===== config.mk =====
export PLATFORM = asap7
export DESIGN_NAME = i2c_eeprom_slave
export DESIGN_NICKNAME = d
export VERILOG_FILES = /design/src/rtl/i2c_eeprom_pkg.sv /design/src/rtl/i2c_bus_cond.sv /design/src/rtl/i2c_eeprom_slave.sv
export SDC_FILE = /design/constraint.sdc
export NUM_CORES = 2
export LEC_CHECK = 0
export BUFFER_PORTS_ARGS = -buffer_cell BUFx2_ASAP7_75t_R
export CORE_AREA = 1 1 52.1 52.3
export CORNER = WC
export DETAILED_ROUTE_END_ITERATION = 12
export DIE_AREA = 0 0 53.1 53.3
export HOLD_SLACK_MARGIN = 2.0
export PLACE_DENSITY = 0.78
export SYNTH_ARGS = -nofsm -noshare
export SYNTH_HDL_FRONTEND = slang
export SYNTH_HIERARCHICAL = 1
export SYNTH_MINIMUM_KEEP_SIZE = 0
export SYNTH_SLANG_ARGS = --single-unit

===== constraint.sdc =====
# times in ps, capacitances in fF
create_clock -name clk -period 610 [get_ports clk]
set_input_delay 122 -clock clk [delete_from_list [all_inputs] [get_ports clk]]
set_output_delay 122 -clock clk [all_outputs]
set_load 5 [all_outputs]

===== src/rtl/i2c_eeprom_pkg.sv =====
// Shared types and constants for the I2C serial-EEPROM responder.
package i2c_eeprom_pkg;

  typedef enum logic [3:0] {
    ST_IDLE,
    ST_DEV,
    ST_DEV_ACK,
    ST_WADDR,
    ST_WADDR_ACK,
    ST_WDATA,
    ST_WDATA_ACK,
    ST_RDATA,
    ST_RACK
  } state_e;

  localparam logic       ACK_BIT      = 1'b0;
  localparam logic       NACK_BIT     = 1'b1;
  localparam logic [6:0] DEF_DEV_ADDR = 7'h50;
  localparam logic       RW_WRITE     = 1'b0;
  localparam logic       RW_READ      = 1'b1;

endpackage


===== src/rtl/i2c_bus_cond.sv =====
// Synchronises raw SCL/SDA and produces registered bus-event pulses
// (SCL rise/fall, START, STOP) plus the SDA level seen with each event.
module i2c_bus_cond #(
  parameter int SYNC_STAGES = 2
) (
  input  logic clk_i,
  input  logic rst_ni,
  input  logic scl_i,
  input  logic sda_i,
  output logic scl_rise_o,
  output logic scl_fall_o,
  output logic start_o,
  output logic stop_o,
  output logic sda_o
);

  logic [SYNC_STAGES-1:0] scl_sync_q, sda_sync_q;
  logic scl_hist_q, sda_hist_q;
  logic scl_s, sda_s;
  logic scl_rise_q, scl_fall_q, start_q, stop_q, sda_q;

  assign scl_s = scl_sync_q[SYNC_STAGES-1];
  assign sda_s = sda_sync_q[SYNC_STAGES-1];

  // Flops reset to the idle-bus level so reset release never fakes an event.
  always_ff @(posedge clk_i or negedge rst_ni) begin
    if (!rst_ni) begin
      scl_sync_q <= '1;
      sda_sync_q <= '1;
      scl_hist_q <= 1'b1;
      sda_hist_q <= 1'b1;
      scl_rise_q <= 1'b0;
      scl_fall_q <= 1'b0;
      start_q    <= 1'b0;
      stop_q     <= 1'b0;
      sda_q      <= 1'b1;
    end else begin
      scl_sync_q[0] <= scl_i;
      sda_sync_q[0] <= sda_i;
      for (int i = 1; i < SYNC_STAGES; i++) begin
        scl_sync_q[i] <= scl_sync_q[i-1];
        sda_sync_q[i] <= sda_sync_q[i-1];
      end
      scl_hist_q <= scl_s;
      sda_hist_q <= sda_s;
      scl_rise_q <= scl_s & ~scl_hist_q;
      scl_fall_q <= ~scl_s & scl_hist_q;
      start_q    <= scl_s & scl_hist_q & sda_hist_q & ~sda_s;
      stop_q     <= scl_s & scl_hist_q & ~sda_hist_q & sda_s;
      sda_q      <= sda_s;
    end
  end

  assign scl_rise_o = scl_rise_q;
  assign scl_fall_o = scl_fall_q;
  assign start_o    = start_q;
  assign stop_o     = stop_q;
  assign sda_o      = sda_q;

endmodule


===== src/rtl/i2c_eeprom_slave.sv =====
// 24C02-style I2C EEPROM responder: byte/page write, current, random and
// sequential read over an oversampled bus, open-drain SDA.
module i2c_eeprom_slave
  import i2c_eeprom_pkg::*;
#(
  parameter logic [6:0] DEV_ADDR    = DEF_DEV_ADDR,
  parameter int         ADDR_W      = 8,
  parameter int         PAGE_W      = 3,
  parameter int         SYNC_STAGES = 2
) (
  input  logic              clk,
  input  logic              RSTn,
  input  logic              scl_i,
  input  logic              sda_i,
  output logic              sda_oe,
  output logic              busy,
  output logic              wr_pulse,
  output logic [ADDR_W-1:0] wr_addr,
  output logic [7:0]        wr_data
);

  logic scl_rise, scl_fall, start_det, stop_det, sda_smp;

  i2c_bus_cond #(.SYNC_STAGES(SYNC_STAGES)) u_bus_cond (
    .clk_i      (clk),
    .rst_ni     (RSTn),
    .scl_i      (scl_i),
    .sda_i      (sda_i),
    .scl_rise_o (scl_rise),
    .scl_fall_o (scl_fall),
    .start_o    (start_det),
    .stop_o     (stop_det),
    .sda_o      (sda_smp)
  );

  state_e            state_q, state_d;
  logic [3:0]        bit_cnt_q, bit_cnt_d;
  logic [7:0]        shift_q, shift_d;
  logic [ADDR_W-1:0] ptr_q, ptr_d;
  logic              rw_q, rw_d;
  logic              oe_q, oe_d;
  logic              busy_q, busy_d;
  logic              wr_pulse_q;
  logic [ADDR_W-1:0] wr_addr_q, wr_addr_d;
  logic [7:0]        wr_data_q, wr_data_d;
  logic              mem_we;
  logic [7:0]        rx_byte, rd_byte;
  logic [PAGE_W-1:0] page_lo;
  logic [ADDR_W-1:0] ptr_page_inc;
  logic [7:0]        mem [2**ADDR_W];

  assign rx_byte      = {shift_q[6:0], sda_smp};
  assign rd_byte      = mem[ptr_q];
  assign page_lo      = ptr_q[PAGE_W-1:0] + PAGE_W'(1);
  assign ptr_page_inc = {ptr_q[ADDR_W-1:PAGE_W], page_lo};

  always_comb begin
    state_d   = state_q;
    bit_cnt_d = bit_cnt_q;
    shift_d   = shift_q;
    ptr_d     = ptr_q;
    rw_d      = rw_q;
    oe_d      = oe_q;
    busy_d    = busy_q;
    wr_addr_d = wr_addr_q;
    wr_data_d = wr_data_q;
    mem_we    = 1'b0;

    if (start_det) begin
      state_d   = ST_DEV;
      bit_cnt_d = '0;
      oe_d      = 1'b0;
    end else if (stop_det) begin
      state_d = ST_IDLE;
      oe_d    = 1'b0;
      busy_d  = 1'b0;
    end else begin
      unique case (state_q)
        ST_IDLE: ;
        ST_DEV, ST_WADDR, ST_WDATA: begin
          if (scl_rise) begin
            shift_d   = rx_byte;
            bit_cnt_d = bit_cnt_q + 4'd1;
            if (bit_cnt_q == 4'd7) begin
              if (state_q == ST_DEV) begin
                if (rx_byte[7:1] == DEV_ADDR) begin
                  state_d = ST_DEV_ACK;
                  rw_d    = rx_byte[0];
                  busy_d  = 1'b1;
                end else begin
                  state_d = ST_IDLE;
                  busy_d  = 1'b0;
                end
              end else if (state_q == ST_WADDR) begin
                ptr_d   = rx_byte[ADDR_W-1:0];
                state_d = ST_WADDR_ACK;
              end else begin
                mem_we    = 1'b1;
                wr_addr_d = ptr_q;
                wr_data_d = rx_byte;
                ptr_d     = ptr_page_inc;
                state_d   = ST_WDATA_ACK;
              end
            end
          end
        end
        // bit_cnt==8 marks the fall ending bit 7; 0 marks the fall ending ACK.
        ST_DEV_ACK, ST_WADDR_ACK, ST_WDATA_ACK: begin
          if (scl_rise) begin
            bit_cnt_d = '0;
          end else if (scl_fall) begin
            if (bit_cnt_q == 4'd8) begin
              oe_d = 1'b1;
            end else begin
              oe_d      = 1'b0;
              bit_cnt_d = '0;
              if (state_q == ST_DEV_ACK && rw_q == RW_READ) begin
                state_d = ST_RDATA;
                shift_d = rd_byte;
                oe_d    = ~rd_byte[7];
              end else if (state_q == ST_DEV_ACK && rw_q == RW_WRITE) begin
                state_d = ST_WADDR;
              end else begin
                state_d = ST_WDATA;
              end
            end
          end
        end
        ST_RDATA: begin
          if (scl_rise) begin
            bit_cnt_d = bit_cnt_q + 4'd1;
          end else if (scl_fall) begin
            if (bit_cnt_q == 4'd8) begin
              oe_d    = 1'b0;
              state_d = ST_RACK;
            end else begin
              shift_d = {shift_q[6:0], 1'b0};
              oe_d    = ~shift_q[6];
            end
          end
        end
        ST_RACK: begin
          if (scl_rise) begin
            if (sda_smp == NACK_BIT) begin
              state_d = ST_IDLE;
              busy_d  = 1'b0;
            end else begin
              ptr_d     = ptr_q + ADDR_W'(1);
              bit_cnt_d = '0;
            end
          end else if (scl_fall) begin
            state_d = ST_RDATA;
            shift_d = rd_byte;
            oe_d    = ~rd_byte[7];
          end
        end
        default: state_d = ST_IDLE;
      endcase
    end
  end

  always_ff @(posedge clk or negedge RSTn) begin
    if (!RSTn) begin
      state_q    <= ST_IDLE;
      bit_cnt_q  <= '0;
      shift_q    <= '0;
      ptr_q      <= '0;
      rw_q       <= 1'b0;
      oe_q       <= 1'b0;
      busy_q     <= 1'b0;
      wr_pulse_q <= 1'b0;
      wr_addr_q  <= '0;
      wr_data_q  <= '0;
    end else begin
      state_q    <= state_d;
      bit_cnt_q  <= bit_cnt_d;
      shift_q    <= shift_d;
      ptr_q      <= ptr_d;
      rw_q       <= rw_d;
      oe_q       <= oe_d;
      busy_q     <= busy_d;
      wr_pulse_q <= mem_we;
      wr_addr_q  <= wr_addr_d;
      wr_data_q  <= wr_data_d;
    end
  end

  // Storage keeps its contents across reset.
  always_ff @(posedge clk) begin
    if (mem_we) mem[ptr_q] <= rx_byte;
  end

  assign sda_oe   = oe_q;
  assign busy     = busy_q;
  assign wr_pulse = wr_pulse_q;
  assign wr_addr  = wr_addr_q;
  assign wr_data  = wr_data_q;

endmodule


After elaboration in Yosys (flattened, before gate mapping)
Memories as Yosys holds them, arrays and structs flattened.
Index checks and enable logic that the tools add are counted.

operators by class
  add/subtract/negate cells = 3
  equal/unequal tests = 50
  mux-type cells = 75
  bitwise operators = 18
  reductions and logical operators = 20

operators by type and width
  cell                                                                     number
  4-bit 2-to-1 mux                                                         22
  7-bit 2-to-1 mux                                                         10
  8-bit 2-to-1 mux                                                         6
  7-bit AND reduction                                                      5
  7-bit case mux with 4 select lines                                       1
  1-bit 2-to-1 mux                                                         27
  4-bit by 3-bit == test with 1-bit output, second input constant          5
  2-bit inequality test, second input constant                             10
  4-bit by 1-bit inequality test with 1-bit output, second input constant  5
  4-bit case mux with 5 select lines                                       1
  3-bit by 1-bit inequality test with 1-bit output, second input constant  6
  4-bit by 2-bit inequality test with 1-bit output, second input constant  4
  8-bit case mux with 2 select lines                                       1
  13-bit AND reduction                                                     1
  2-bit by 1-bit inequality test with 1-bit output, second input constant  6
  4-bit inequality test, second input constant                             3
  4-bit case mux with 3 select lines                                       1
  1-bit NOT                                                                11
  11-bit AND reduction                                                     1
  9-bit AND reduction                                                      1
  8-bit by 1-bit adder with 8-bit output, second input constant            1
  4-bit by 2-bit == test with 1-bit output, second input constant          2
  4-bit == test, second input constant                                     2
  8-bit AND reduction                                                      1
  21 further kinds                                                         33

storage, ports and cells
  register bits after elaboration = 53
  bits in writable memories = 2048
  bits of input ports = 4
  output and inout port bits = 19
  logic and storage cells = 186
  memories = 1

memory list
  name  words  bits a word  read ports  clocked after Yosys merged registers in  wr ports  line                    source
  mem   256    8            1           0                                        1         i2c_eeprom_slave.sv:50  logic [7:0] mem [2**ADDR_W];

Longest topological paths before layout
  depth in word-level cells = 10
  gate-level depth with buffers = 13
  depth with buffers taken out = 9

By module
The synthesis kept the hierarchy.

by module, submodules not included
  module            instances  cells an instance  area an instance (µm²)  sequential area each (µm²)
  i2c_eeprom_slave  1          11614              1473.834                613.497
  i2c_bus_cond      1          25                 4.768                   3.791

Worst setup path before layout
OpenSTA, ideal clock, no wires.

  kind = reg2reg
  from = register bit_cnt_q[0]
  to = memory mem[145][6]
  setup time = 28.3 ps
  arrival time = 579.2 ps
  data required time = 581.7 ps
  slack = 2.5 ps
  cell stages (with the launch flop) = 13
  path buffers = 4
  clock period less this slack = 607.5 ps
  cell sequence = DFFASRHQNx1 -> OR2x2 -> NOR2x1 -> AND4x2 -> NAND3x2 -> BUFx6f -> OR3x1 -> BUFx3 -> OR2x2 -> BUFx6f -> BUFx6f -> NAND2x1 -> OA21x2

on the way
  word-level cells in the longest chain between the ends = 8

RTL lines
  item                                      line                     source
  from (decl)                               i2c_eeprom_slave.sv:37   logic [3:0] bit_cnt_q, bit_cnt_d;
  from (signal assigned)                    i2c_eeprom_slave.sv:176  bit_cnt_q <= bit_cnt_d;
  4-bit by 3-bit == test with 1-bit output  i2c_eeprom_slave.sv:84   if (bit_cnt_q == 4'd7) begin
  1-bit 2-to-1 mux                          i2c_eeprom_slave.sv:84
  1-bit 2-to-1 mux                          i2c_eeprom_slave.sv:81   if (scl_rise) begin
  1-bit 2-to-1 mux                          i2c_eeprom_slave.sv:78   unique case (state_q)
  1-bit 2-to-1 mux                          i2c_eeprom_slave.sv:73   end else if (stop_det) begin
  1-bit 2-to-1 mux                          i2c_eeprom_slave.sv:69   if (start_det) begin
  1-bit 2-to-1 mux                          i2c_eeprom_slave.sv:190  if (mem_we) mem[ptr_q] <= rx_byte;
  1-bit 2-to-1 mux (implied by the code)    i2c_eeprom_slave.sv:190
  to (decl)                                 i2c_eeprom_slave.sv:50

No other way between the ends.

Worst setup path in the final report
  from = register ptr_q[0]
  to = register shift_q[3]

on the way
  word-level cells in the longest chain between the ends = 6
  elaborated cells between the ends (all ways) = 8
  classes of those cells = mux (7); memory (1)

RTL lines
  item                                  line                     source
  from (decl)                           i2c_eeprom_slave.sv:39   logic [ADDR_W-1:0] ptr_q, ptr_d;
  from (signal assigned)                i2c_eeprom_slave.sv:178  ptr_q <= ptr_d;
  memory read 256 x 8 bit *             -
  7-bit 2-to-1 mux                      i2c_eeprom_slave.sv:117  if (state_q == ST_DEV_ACK && rw_q == RW_READ) begin
  7-bit 2-to-1 mux                      i2c_eeprom_slave.sv:112  if (bit_cnt_q == 4'd8) begin
  7-bit 2-to-1 mux                      i2c_eeprom_slave.sv:111  end else if (scl_fall) begin
  7-bit 2-to-1 mux                      i2c_eeprom_slave.sv:109  if (scl_rise) begin
  7-bit case mux with 4 select lines *  i2c_eeprom_slave.sv:78
  to (signal assigned)                  i2c_eeprom_slave.sv:177  shift_q <= shift_d;
  to (decl)                             i2c_eeprom_slave.sv:38   logic [7:0] shift_q, shift_d;

Mark *: on every way between the ends. The rest lies on a longest branch, timed or not. The select of a mux whose other input is x is not followed.
A chain may end at the register's enable or synchronous reset.

==> flow_metrics.tcl <==
set metrics [dict create \
    outcome "finished, violations left" \
    violations "max-slew violations, negative setup slack" \
    total_power_mw 8.59 \
    first_iter_violations 3247 \
    yosys_warnings 33 \
    initial_core_util 0.568 \
    overflow 0 \
    h-tree-depth 3 \
    synth-simple-area-share 0.223 \
    clockBufferDepth 3 \
    cts_root_buf "BUFx16f" \
    synthesis.area_sq_um 1480 \
    post_dp_cell_area_sq_um 1460 \
    yosysSeqAreaShare 0.417 \
    clk_latency_ps 156 \
    combPwrFrac 0.285 \
    std_cell_rows 189 \
    synth-xor-area-share 0 \
    p_leak_nw 22600 \
    wl_m4_um 5030 \
    ys.flop_type "DFFHQNx1" \
    place.gp.congestion 0.602 \
    swShare 0.291 \
    postRouteAntennaNets 0 \
    rsz0062_at_grt "yes" \
    postSynth.asyncResetShare 0.0252 \
    vias 104000 \
    maxSlewViolCount 55 \
    cp-end-kind "register" \
    setup-tns-final_ps -6748 \
    antenna_cells 0 \
    synth_top_area_cell "DFFHQNx1" \
    m3_length_um 17300 \
    crit_type "register to register" \
    port_buffers 22 \
    synth_area_per_cell_sq_um 0.127 \
    die_y_um 53.3 \
    clkPwrFrac 0.341 \
    core_sq_um 2600 \
    hold_path_class "primary input to asynchronous set/reset pin" \
    ys_types 42 \
    first_global_vias 89100 \
    p_per_area_nw_per_um2 5500 \
    cts_buffers 114 \
    grt_pass1_wl_um 50600 \
    startpoint_type "register" \
    fin_skew_ps 22.0 \
    post-route-period-util 1.11 \
    ys_seq_elements 2101 \
    layout.nets 11300 \
    final_util 0.600 \
    crit_arrival_ps 811 \
    pwr-share-seq 0.375 \
    fmax_mhz 1480 \
    grt_max_degree 97 \
    m2Wirelength_um 12000 \
    die-area_sq_um 2830 \
    area_growth_pct 5.65 \
    synth_compound_area_frac 0.260 \
    finalWirelength_um 35100 \
    mostFrequentLayoutCells "NAND2x1 (2551), OA21x2 (2082), DFFHQNx1 (2048)" \
    crit_fanout 32 \
    route.detailed.wl_per_inst_um 2.93 \
    die_w_um 53.1 \
    synth_fa_ha_area_frac 0.0000887 \
    drt-pass1-iter-count 5 \
    ir_drop_mv 3.51 \
    mostFrequentLayoutCell "NAND2x1" \
    final_area_sq_um 1560 \
    tritoncts "built" \
    clock-sinks 2101 \
    cap_violations 0 \
    io_pins 23 \
    crit_required_ps 747 \
    track_usage 0.139 \
    drc_errors 0 \
    netlist.area_leader.share 0.404 \
    syn_inst 11600 \
    tightest_slew_ps 408 \
    p_int_mw 6.07 \
    slew_headroom -0.275 \
    dp_hpwl_um 22500 \
    hold_viol 0 \
    switchingPower_mw 2.50 \
    vias_per_cell 8.66 \
    synth_comb_area_leader "compound AO/OA/AOI/OAI gates" \
    clkTransAtPathRegs_ps 24 \
    drive_above_1_share 0.413 \
    postLayoutSetupSlackWorst_ps -64.3 \
    setup_viol 476 \
    netlist_top_cells_area "DFFHQNx1 (40%), NAND2x1 (16%), OA21x2 (14%), OA211x2 (8.0%), BUFx2 (4.0%)" \
    fin_crit_ps 674 \
]
==> Yosys cell counts, types with 11 or more instances <==
cell            n
AND2x2         27
AND3x1         36
AND4x1         46
AO21x1        129
AO22x1         11
AOI21x1        15
BUFx2         818
BUFx3         231
BUFx4f         78
BUFx6f         80
DFFASRHQNx1    53
DFFHQNx1     2048
INVx1        1055
NAND2x1      2641
NOR2x1        152
OA211x2      1009
OA21x2       2082
OA33x2        231
OAI21x1        16
OR2x2         279
OR3x1         516
OR4x1          38
==> final cells by class <==
type / count / area [sq um]
Fill cell: 12000 / 1040
Clock inverter: 38 / 4.88
Inverter: 1061 / 47.0
Timing Repair Buffer: 694 / 80.9
Clock buffer: 175 / 60.3
Sequential cell: 2101 / 617
Tie cell: 53 / 2.32
Multi-Input combinational cell: 7300 / 733
Tap cell: 569 / 16.6
==> routing by layer <==
metal,share of wire,track usage
M6,0.00034,0
M3,0.49,0.290
M5,0.023,0.0196
M4,0.14,0.0318
M2,0.34,0.332
M7,0.000085,0
==> power groups by stage <==
stage / Combinational [mW] / Sequential, mW / Clock [mW]
detailed placement: 2.34 / 3.33 / 0
CTS: 2.39 / 3.22 / 2.92
floorplan: 1.94 / 3.32 / 0
finish: 2.44 / 3.22 / 2.93
global route: 2.50 / 3.22 / 3.02
global placement: 2.33 / 3.33 / 0
==> stage by stage <==
step | instances | hold WS, ps | worst slack, ps
after floorplan | 11700 | 67.2 | 2.49
after global placement | 11700 | 84.6 | -78.1
after detailed placement | 11700 | 84.9 | -76.5
after CTS | 11900 | 16.9 | -43.2
after global routing | 12000 | 29.9 | -62.7
final | 12000 | 35.0 | -64.3
==> worst paths after layout <==
path,startpoint,to,slack [ps],depth (start not counted)
setup reg to reg,ptr_q[0],shift_q[3],-64,11
max in group asynchronous,RSTn,u_bus_cond/sda_sync_q[0],414,5
hold / removal,RSTn,u_bus_cond/sda_sync_q[1],35,4
setup / recovery,ptr_q[0],shift_q[3],-64,11
hold reg to reg,u_bus_cond/scl_sync_q[0],u_bus_cond/scl_sync_q[1],82,1
min in group clk,sda_i,u_bus_cond/sda_sync_q[0],44,4
==> cells by family after synthesis <==
kind of cell,after synthesis
flip-flops,2101
adder cells (fa/ha/maj),1
AO/OA/AOI/OAI,3520
buffers and inverters,2270
other,2
AND/OR/NAND/NOR,3745
==> worst max-delay path, stage by stage (launching register included) <==
cell         delay, ps
DFFASRHQNx1         94
BUFx2               38
BUFx3               35
BUFx6f              41
BUFx3               58
OA211x2             61
OA33x2              72
AND3x1              32
OR4x1               76
AND2x2              41
AO221x1             43
AO22x2              40
==> registers in the layout, summed over array words and instances (netlist names), 2 cells and up <==
name / flops
bit_cnt_q: 4
mem: 2048
wr_addr: 8
ptr_q: 8
state_q: 4
u_bus_cond/scl_sync_q: 2
u_bus_cond/sda_sync_q: 2
shift_q: 7
wr_data: 8
==> timing repair <==
item / 4_1_cts / 5_1_grt
gates cloned: 1 / 56
setup endpoints to repair: 739 / 1300
hold endpoints to repair: 25 / 0
gates resized for setup: 131 / 434
setup buffers: 8 / 47
pin swaps: 2 / 33
hold buffers: 10 / 0
(Power assumes the default switching activity.)
